==> config.mk <==
export PLATFORM = asap7
export DESIGN_NAME = delta_mask_stream
export DESIGN_NICKNAME = d
export VERILOG_FILES = /design/src/rtl/delta_mask_stream.sv
export SDC_FILE = /design/constraint.sdc
export NUM_CORES = 1
export LEC_CHECK = 0
export BUFFER_PORTS_ARGS = -buffer_cell BUFx2_ASAP7_75t_R
export CAP_MARGIN = 20
export CORE_MARGIN = 1.2
export CORE_UTILIZATION = 68
export CORNER = TC
export DETAILED_ROUTE_END_ITERATION = 10
export PLACE_DENSITY = 0.88
export REMOVE_ABC_BUFFERS = 1
export SYNTH_ARGS = -nofsm -noshare
export SYNTH_HDL_FRONTEND = slang
export SYNTH_SLANG_ARGS = --single-unit
==> constraint.sdc <==
# times in ps, capacitances in fF
create_clock -name clk -period 1750 [get_ports clk]
set_input_delay 350 -clock clk [delete_from_list [all_inputs] [get_ports clk]]
set_output_delay 350 -clock clk [all_outputs]
set_load 2 [all_outputs]
==> src/rtl/delta_mask_stream.sv <==
// Per-pixel |curr-base| magnitude, power-of-two running average, hysteresis mask and
// per-frame motion pixel count. Three register stages, no backpressure.
module delta_mask_stream #(
  parameter int INPUT_WIDTH      = 10,
  parameter int CLOG2_MAX_FILTER = 5,
  parameter int CNT_WIDTH        = 20
) (
  input  logic                   clk,
  input  logic                   aresetn,
  input  logic                   in_valid,
  input  logic                   in_sof,
  input  logic                   in_eof,
  input  logic [INPUT_WIDTH-1:0] base_frame,
  input  logic [INPUT_WIDTH-1:0] curr_frame,
  input  logic [2:0]             filter_log2,
  input  logic [INPUT_WIDTH-1:0] thr_hi,
  input  logic [INPUT_WIDTH-1:0] thr_lo,
  input  logic                   mode,
  output logic                   out_valid,
  output logic                   out_sof,
  output logic                   out_eof,
  output logic [INPUT_WIDTH-1:0] delta_frame,
  output logic [CNT_WIDTH-1:0]   motion_count,
  output logic                   count_valid
);

  localparam int MAX_LEN = 2**CLOG2_MAX_FILTER;
  localparam int SUM_W   = INPUT_WIDTH + CLOG2_MAX_FILTER;
  localparam int FILL_W  = CLOG2_MAX_FILTER + 1;
  localparam int PTR_W   = CLOG2_MAX_FILTER;

  // Stage 1: absolute difference plus per-beat controls
  logic                   v1_q, sof1_q, eof1_q, mode1_q;
  logic [INPUT_WIDTH-1:0] d1_q, hi1_q, lo1_q;
  logic [2:0]             fl1_q;

  // Stage 2: running sum over circular history
  logic                   v2_q, sof2_q, eof2_q, mode2_q;
  logic [INPUT_WIDTH-1:0] hi2_q, lo2_q;
  logic [SUM_W-1:0]       sum_q, sum_d;
  logic [2:0]             l_q, l_d;
  logic [FILL_W-1:0]      fill_q, fill_d, len;
  logic [PTR_W-1:0]       ptr_q, ptr_d, rd_idx, wr_idx;
  logic [INPUT_WIDTH-1:0] sub;
  logic [INPUT_WIDTH-1:0] hist_q [MAX_LEN];

  // Stage 3: hysteresis, output mux and counter
  logic                   out_valid_q, out_sof_q, out_eof_q, h_q, h_d, h_base;
  logic [INPUT_WIDTH-1:0] delta_q, delta_d, avg, lo_eff;
  logic [SUM_W-1:0]       avg_full;
  logic [CNT_WIDTH-1:0]   cnt_q, cnt_d, cnt_base, motion_count_q;
  logic                   count_valid_q;

  always_ff @(posedge clk or negedge aresetn) begin
    if (!aresetn) begin
      v1_q    <= 1'b0;
      sof1_q  <= 1'b0;
      eof1_q  <= 1'b0;
      mode1_q <= 1'b0;
      d1_q    <= '0;
      hi1_q   <= '0;
      lo1_q   <= '0;
      fl1_q   <= '0;
    end else begin
      v1_q   <= in_valid;
      sof1_q <= in_valid & in_sof;
      eof1_q <= in_valid & in_eof;
      if (in_valid) begin
        d1_q    <= (curr_frame >= base_frame) ? curr_frame - base_frame
                                              : base_frame - curr_frame;
        mode1_q <= mode;
        hi1_q   <= thr_hi;
        lo1_q   <= thr_lo;
        fl1_q   <= filter_log2;
      end
    end
  end

  always_comb begin
    len    = FILL_W'(1) << l_q;
    rd_idx = ptr_q - len[PTR_W-1:0];
    sub    = (fill_q >= len) ? hist_q[rd_idx] : '0;
    l_d    = l_q;
    sum_d  = sum_q;
    fill_d = fill_q;
    ptr_d  = ptr_q;
    wr_idx = ptr_q;
    if (sof1_q) begin
      l_d    = (fl1_q > 3'(CLOG2_MAX_FILTER)) ? 3'(CLOG2_MAX_FILTER) : fl1_q;
      sum_d  = SUM_W'(d1_q);
      fill_d = FILL_W'(1);
      ptr_d  = PTR_W'(1);
      wr_idx = '0;
    end else begin
      // the slot being overwritten at ptr-len is read before this edge's write
      sum_d  = sum_q + SUM_W'(d1_q) - SUM_W'(sub);
      fill_d = (fill_q < len) ? fill_q + FILL_W'(1) : len;
      ptr_d  = ptr_q + PTR_W'(1);
    end
  end

  always_ff @(posedge clk) begin
    if (v1_q) hist_q[wr_idx] <= d1_q;
  end

  always_ff @(posedge clk or negedge aresetn) begin
    if (!aresetn) begin
      v2_q    <= 1'b0;
      sof2_q  <= 1'b0;
      eof2_q  <= 1'b0;
      mode2_q <= 1'b0;
      hi2_q   <= '0;
      lo2_q   <= '0;
      sum_q   <= '0;
      l_q     <= '0;
      fill_q  <= '0;
      ptr_q   <= '0;
    end else begin
      v2_q   <= v1_q;
      sof2_q <= sof1_q;
      eof2_q <= eof1_q;
      if (v1_q) begin
        mode2_q <= mode1_q;
        hi2_q   <= hi1_q;
        lo2_q   <= lo1_q;
        sum_q   <= sum_d;
        l_q     <= l_d;
        fill_q  <= fill_d;
        ptr_q   <= ptr_d;
      end
    end
  end

  always_comb begin
    avg_full = sum_q >> l_q;
    avg      = avg_full[INPUT_WIDTH-1:0];
    lo_eff   = (lo2_q > hi2_q) ? hi2_q : lo2_q;
    h_base   = sof2_q ? 1'b0 : h_q;
    h_d      = h_base;
    if (avg > hi2_q)       h_d = 1'b1;
    else if (avg < lo_eff) h_d = 1'b0;
    cnt_base = sof2_q ? '0 : cnt_q;
    cnt_d    = (h_d && !(&cnt_base)) ? cnt_base + CNT_WIDTH'(1) : cnt_base;
    delta_d  = mode2_q ? avg : {INPUT_WIDTH{h_d}};
  end

  always_ff @(posedge clk or negedge aresetn) begin
    if (!aresetn) begin
      out_valid_q    <= 1'b0;
      out_sof_q      <= 1'b0;
      out_eof_q      <= 1'b0;
      delta_q        <= '0;
      h_q            <= 1'b0;
      cnt_q          <= '0;
      motion_count_q <= '0;
      count_valid_q  <= 1'b0;
    end else begin
      out_valid_q   <= v2_q;
      out_sof_q     <= sof2_q;
      out_eof_q     <= eof2_q;
      delta_q       <= v2_q ? delta_d : '0;
      count_valid_q <= out_valid_q & out_eof_q;
      if (v2_q) begin
        h_q   <= h_d;
        cnt_q <= cnt_d;
      end
      if (out_valid_q && out_eof_q) motion_count_q <= cnt_q;
    end
  end

  assign out_valid    = out_valid_q;
  assign out_sof      = out_sof_q;
  assign out_eof      = out_eof_q;
  assign delta_frame  = delta_q;
  assign motion_count = motion_count_q;
  assign count_valid  = count_valid_q;

endmodule

==> results of run 1 <==
[logic make-up (layout without fill, tap and decap cells)]
logic type | after synthesis | in the layout | synth area share (%)
fa+ha+maj | 39 | 39 | 1.63
flops | 465 | 465 | 40.3
other cells | 1 | 145 | 0.0119
buf+inv | 486 | 418 | 7.63
xor+xnor | 74 | 74 | 3.26
compound gates | 935 | 935 | 27.6
simple gates | 811 | 811 | 19.6
[how the worst max path moves through the flow]
stage                 from        end  slack [ps]  cells after the start
floorplan           l_q[0]  sum_q[11]       -1267                     24
detailed placement  l_q[0]  sum_q[11]         635                     26
finish              l_q[0]  sum_q[11]         580                     26
global route        l_q[0]  sum_q[11]         535                     26
CTS                 l_q[0]  sum_q[11]         634                     26
global placement    l_q[0]  sum_q[11]         657                     26
[sequential cells by signal, summed over array words and instances (netlist names), 3 cells and up]
register	count
ptr_q	5
lo1_q	10
fl1_q	3
delta_frame	10
lo2_q	10
fill_q	6
d1_q	10
cnt_q	20
hi1_q	10
hi2_q	10
sum_q	15
hist_q	320
l_q	3
motion_count	20
[stage by stage]
step	total power, mW	instance area, um^2	TNS (ps)	util [%]	cells
floorplan	1.24	358	-16953	-	2737
global placement	1.27	371	0	69.7	3009
detailed placement	1.28	371	0	69.7	3009
CTS	1.54	383	0	72.1	3055
global route	1.59	384	0	72.3	3057
finish	1.55	384	0	72.3	3057
[placed cells by master, fill, tap and decap left out, drive strengths merged, types with 58 or more instances in the layout]
cell / instances
DFFASRHQN: 145
AND2: 131
INV: 275
OA211: 154
TIEHI: 145
AO21: 214
OA21: 403
DFFHQN: 320
NAND2: 433
OR3: 70
NOR2: 61
BUF: 142
XNOR2: 58
[per-layer routing]
metal	GRT usage [%]	routed length, um	part of all wire (%)	vias to the layer above
M1	-	-	-	9324
M2	29.8	2500	35	13873
M3	28.0	3750	52	1617
M4	1.69	748	10	151
M5	1.93	171	2.4	2
M6	0	2	0.028	0
M7	0	0	0	-
[power groups by stage]
stage | clock network [mW] | registers, mW | logic, mW
6_report | 0.261 | 0.509 | 0.779
4_1_cts | 0.261 | 0.509 | 0.769
3_3_place_gp | 0 | 0.517 | 0.754
3_5_place_dp | 0 | 0.518 | 0.765
2_1_floorplan | 0 | 0.511 | 0.724
5_1_grt | 0.270 | 0.513 | 0.809
[area by class of cell]
cell class	instances	area share (%)
multi-input combinational	1859	49.8
sequential	465	38.6
inverter	268	3.06
clock buffer	38	3.03
timing repair buffer	104	2.28
tie	145	1.65
tap	170	1.29
clock inverter	8	0.277
==> results.md, run 1 <==
- Delay of the slowest cell on the worst path: 128 ps
- Global route total overflow: 0
- Core region area: 532 um^2
- Multi-input gate area in the final layout: 191 um^2
- Warnings, synthesis: 1
- Worst relative slew slack: 20.7%
- Global-route usage over all layers: 12.7%
- Total routed wirelength: 7170 um
- DRC violation total after the first TritonRoute iteration: 638
- Post-CTS Resized: 0
- Dpl ws: 635 ps
- Via count: 25.0k
- Htree depth: 1
- Worst endpoint data arrival time: 1254 ps
- HPWL after detailed placement: 4590 um
- Type of origin of the critical path: flip-flop
- Crit end category: flip-flop
- Fin nets: 2,929
- Signed area change from the synthesized netlist to the final layout: 4.46%
- Number of hold violations in the final report: 0
- Clock-pin slew reported for the worst setup and hold paths after clock tree synthesis: 19 ps
- Area of the die: 658 um^2
- Vias/cell: 8.17
- Max-capacitance violation count: 0
- Post-Route Skew: 12.9 ps
- Post-Synthesis Cells: 2,811
- Clock tree from TritonCTS: built
- Total power divided by cell area: 4030 nW/um^2
- Setup violators final: 0
- Cell with the most instances after synthesis: NAND2x1_ASAP7_75t_R
- Avg Cell Area, Syn: 0.131 um^2
- Flop-to-flop setup slack: 580 ps
- DRC Markers: 0
- Worst-path maximum fanout: 113
- Initial Util: 69.2%
- Hold-fix buffer count after cts: 0
- Floorplan die height: 25.7 um
- Die outline width: 25.7 um
- Fraction of final layout cells sized beyond drive strength 1: 34.3%
- Worst endpoint required time: 1834 ps
- TritonCTS Buffers: 25
- TritonCTS Sinks: 465
- Final WS setup: 580 ps
- Dominant cells by area after synthesis: DFFHQNx1_ASAP7_75t_R, DFFASRHQNx1_ASAP7_75t_R, OA21x2_ASAP7_75t_R, NAND2x1_ASAP7_75t_R, AO21x1_ASAP7_75t_R
- Pleak: 318 nW
- Crit path kind: flip-flop to flip-flop
- Pin count of the biggest net entering global routing: 161
- Max-slew violation total from the final report: 0
- Fillcell total: 2,591
- Diode count: 0
- FF/Latch Area: 148 um^2
- I/O pin count: 83
- Clock latency of the later-clocked register in the worst-skew pair: 103 ps
- Yosys top cell area share: 25.4%
- Pre-antenna DRT Iters: 6
- GPL Wtd Cong: 0.594
- Kind of path behind the tightest hold check: flip-flop to flip-flop
- Clock group share of total power: 16.8%
- RSZ-0062 raised after global routing: false
- Worst hold margin: 43.3 ps
- Clock Root Buffer: BUFx8_ASAP7_75t_R
- Internal power: 996 uW
- Site Rows: 85
- Start of the worst register-to-register path: l_q[0]
- Sequential Power Share: 32.8%
- Vias in the first global route: 22.6k
- Wire length per cell: 2.35 um
- Final critical-path required period: 1170 ps
- Startpoint of the lowest-slack hold path: eof1_q
- Worst r2r dst: sum_q[11]
- First-pass GRT wire length: 11,400 um
- Total setup buffers inserted after CTS: 0
- Number of routed nets with antenna violations: 0
- Worst hold path endpoint: eof2_q
- Top cell family by delay on the critical path: adder cells
- Highest Clock Rate: 0.855 GHz
- Largest area contributor in the netlist: DFFHQNx1_ASAP7_75t_R
- Fraction of synthesis flops using an asynchronous set or reset pin: 31.2%
- Net Sw Frac: 35.6%
- Worst slew pin tran: 254 ps
- Worst r2r path cells: 26
- IR Drop Worst-Case VDD: 0.00266 V
- Net switching power: 552 uW
- Final clock period utilization by the worst path: 66.9%
- Result of the run: complete, no violations
- List of most frequent post-synthesis cells: NAND2x1_ASAP7_75t_R, OA21x2_ASAP7_75t_R, DFFHQNx1_ASAP7_75t_R, INVx1_ASAP7_75t_R, AO21x1_ASAP7_75t_R
- Max clock buf depth: 3
- Count of cell types in the netlist: 47
- Combinational cell fraction of total power: 50.3%
- Seq/Total Area, Yosys: 40.3%
- Number of cells traversed by the worst hold path: 1
- Number of input and output port buffers inserted: 82
- Top flip-flop cell by instance count after synthesis: DFFHQNx1_ASAP7_75t_R
- Cell Area, Synth: 368 um^2
- Synth Register Bits: 465
- CP max-delay cell: DFFASRHQNx1_ASAP7_75t_R
- Sum of buffers and inverters on the critical path: 5
Note: power is estimated with default switching activity, not from simulation.
==> inputs of run 2 (changes only) <==
CORE_UTILIZATION = 63   (was 68)
PLACE_DENSITY = 0.83   (was 0.88)
clock period = 1110 ps   (was 1750 ps; I/O delays follow)
==> run 2 against run 1 <==
Setup slack got worse by 510 ps; via count is 0.59% lower; register-to-register slack worse by 510 ps; critical path type unchanged; largest power group unchanged; critical path depth is the same; count of clock-buffer cells in the layout down 2.
==> results.md, run 2 (same netlist as run 1, synthesis figures left out) <==
- Register with the highest flop count: hist_q
- Site Rows: 88 (+3.5%)
- Signed area change from the synthesized netlist to the final layout: 4.17%
- Worst endpoint required time: 1191 ps (-642 ps)
- Setup violators final: 0 (unchanged)
- Pin count of the biggest net entering global routing: 101 (-37%)
- GPL Wtd Cong: 0.587 (-1.2%)
- Number of cells traversed by the worst hold path: 1 (unchanged)
- RSZ-0062 raised after global routing: false
- Top library cells by usage in the layout, fill and taps aside: NAND2x1_ASAP7_75t_R, OA21x2_ASAP7_75t_R, DFFHQNx1_ASAP7_75t_R
- Floorplan die height: 26.6 um (+3.5%)
- Vias in the first global route: 22.3k (-1.3%)
- Clock tree from TritonCTS: built
- Sequential Power Share: 33.3% (+0.5 points)
- Dpl ws: 91.1 ps (-544 ps)
- Core region area: 572 um^2 (+7.6%)
- Most frequent standard cell in the layout excluding fill and tap cells: NAND2x1_ASAP7_75t_R
- Fraction of final layout cells sized beyond drive strength 1: 34.5% (+0.12 points)
- Highest Clock Rate: 0.964 GHz (+13%)
- Wire length per cell: 2.34 um (-0.45%)
- Clock Root Buffer: BUFx8_ASAP7_75t_R
- Net switching power: 872 uW (+58%)
- Pleak: 315 nW (-0.90%)
- TritonCTS Sinks: 465 (unchanged)
- Total power divided by cell area: 6260 nW/um^2 (+55%)
- Post-CTS Resized: 0 (unchanged)
- Sum of negative setup slack: 0 ps (unchanged)
- IR Drop Worst-Case VDD: 0.00370 V (+39%)
- Initial Util: 64.3% (-4.9 points)
- Type of origin of the critical path: flip-flop
- Sum of M3 wire segment lengths after detailed routing: 3720 um (-0.85%)
- Number of input and output port buffers inserted: 82 (unchanged)
- Worst r2r path cells: 26 (unchanged)
- Diode count: 0 (unchanged)
- Total routed wirelength: 7170 um (about the same)
- Global-route usage over all layers: 12.0% (-0.74 points)
- Hold-fix buffer count after cts: 0 (unchanged)
- Clock-pin slew reported for the worst setup and hold paths after clock tree synthesis: 18 ps (about the same)
- Crit path kind: flip-flop to flip-flop
- Final WS setup: 72.5 ps (-507 ps)
- Post-Route Skew: 13.9 ps (+1.07 ps)
- Worst-path maximum fanout: 54 (-52%)
- First-pass GRT wire length: 11,300 um (-0.97%)
- DRC Markers: 0 (unchanged)
- I/O pin count: 83 (unchanged)
- Max-capacitance violation count: 0 (unchanged)
- Combinational cell fraction of total power: 51.2% (+0.9 points)
- Fin nets: 2,935 (+0.20%)
- Internal power: 1.53 mW (+53%)
- Multi-input gate area in the final layout: 191 um^2 (unchanged)
- Net Sw Frac: 36.3% (+0.69 points)
- Area of the die: 706 um^2 (+7.2%)
- HPWL after detailed placement: 4720 um (+2.7%)
- Max clock buf depth: 3 (unchanged)
- Global route total overflow: 0 (unchanged)
- Routed length on M2: 2540 um (+1.8%)
- Max FFs per register: 320 (unchanged)
- Worst endpoint data arrival time: 1119 ps (-135 ps)
- Fillcell total: 2,755 (+6.3%)
- Final critical-path required period: 1038 ps (-133 ps)
- FF/Latch Area: 148 um^2 (unchanged)
- Worst slew pin tran: 281 ps (+26.9 ps)
- Total setup buffers inserted after CTS: 0 (unchanged)
- Final clock period utilization by the worst path: 93.5% (+27 points)
- Number of routed nets with antenna violations: 0 (unchanged)
- Kind of path behind the tightest hold check: flip-flop to flip-flop
- Clock latency of the later-clocked register in the worst-skew pair: 105 ps (about the same)
- Pre-antenna DRT Iters: 4 (-2)
- Worst relative slew slack: 12.3% (-8.4 points)
- Vias/cell: 8.08 (-1.0%)
- Htree depth: 1 (unchanged)
- Number of hold violations in the final report: 0 (unchanged)
- Via count: 24.8k (-0.59%)
- DRC violation total after the first TritonRoute iteration: 623 (-2.4%)
- Crit end category: flip-flop
- Die outline width: 26.6 um (+3.5%)
- Worst hold margin: 42.6 ps (-0.710 ps)
- Detailed-routed wire length on M4: 739 um (-1.2%)
- TritonCTS Buffers: 26 (+4.0%)
- Result of the run: complete, no violations
- Clock group share of total power: 15.5% (-1.3 points)
- Max-slew violation total from the final report: 0 (unchanged)
- Highest metal used: M5
==> run 2: cell count changes in the layout (fill, tap and decap cells not counted), sizes merged <==
| cell | change |
|---|---|
| BUF | +3 |
| INV | +3 |
| CKINVDC | +1 |
==> run 2: final timing paths <==
check                      startpoint               end  slack [ps]
max                            l_q[2]         sum_q[11]          72
min                            eof2_q           out_eof          43
max reg2reg                    l_q[2]         sum_q[11]          72
min reg2reg                    eof2_q           out_eof          43
max in group asynchronous     aresetn          hi2_q[2]         819
min in group asynchronous     aresetn  motion_count[14]         138
==> run 2: metal layers <==
layer | global-route usage (%) | up-vias
M2 | 28.2 | 13862
M1 | - | 9334
M3 | 26.0 | 1494
M5 | 1.79 | 0
M6 | 0 | 0
M7 | 0 | -
M4 | 1.90 | 129
==> run 2: cell type report <==
cell class | count | area share, %
inverter | 268 | 3.07
timing repair buffer | 109 | 2.32
clock inverter | 12 | 0.430
tie | 145 | 1.66
tap | 176 | 1.34
sequential | 465 | 38.7
multi-input combinational | 1859 | 50.0
clock buffer | 36 | 2.53
==> run 2: per-stage QoR <==
| step | area, um^2 | util (%) | power (mW) | instances |
|---|---|---|---|---|
| floorplan | 358 | - | 1.95 | 2737 |
| global placement | 372 | 65.0 | 2.01 | 3022 |
| finish | 383 | 67.0 | 2.40 | 3070 |
| global route | 383 | 67.0 | 2.47 | 3070 |
| CTS | 383 | 67.0 | 2.39 | 3070 |
| detailed placement | 372 | 65.0 | 2.03 | 3022 |
==> run 2: power by group through the flow <==
stage                     Sequential (mW)  Clock [mW]  Combinational [mW]
final                               0.800       0.372                1.23
after global routing                0.807       0.387                1.27
after CTS                           0.801       0.373                1.22
after detailed placement            0.815           0                1.22
after global placement              0.813           0                1.20
after floorplan                     0.806           0                1.14
==> run 2: critical path, stage by stage (launching register included) <==
cell	delay, ps
DFFASRHQNx1_ASAP7_75t_R	99
AND3x1_ASAP7_75t_R	56
AND2x2_ASAP7_75t_R	32
FAx1_ASAP7_75t_R	23
INVx1_ASAP7_75t_R	21
MAJx2_ASAP7_75t_R	30
MAJx2_ASAP7_75t_R	24
XNOR2x2_ASAP7_75t_R	92
OA211x2_ASAP7_75t_R	85
INVx1_ASAP7_75t_R	11
OA21x2_ASAP7_75t_R	21
AO21x1_ASAP7_75t_R	19
OA211x2_ASAP7_75t_R	28
FAx1_ASAP7_75t_R	64
FAx1_ASAP7_75t_R	47
FAx1_ASAP7_75t_R	47
MAJx2_ASAP7_75t_R	37
AOI221x1_ASAP7_75t_R	15
OA22x2_ASAP7_75t_R	34
MAJx2_ASAP7_75t_R	31
MAJx2_ASAP7_75t_R	32
MAJx2_ASAP7_75t_R	36
OR3x1_ASAP7_75t_R	34
OAI21x1_ASAP7_75t_R	12
AND3x1_ASAP7_75t_R	27
OA21x2_ASAP7_75t_R	22
AO21x1_ASAP7_75t_R	15
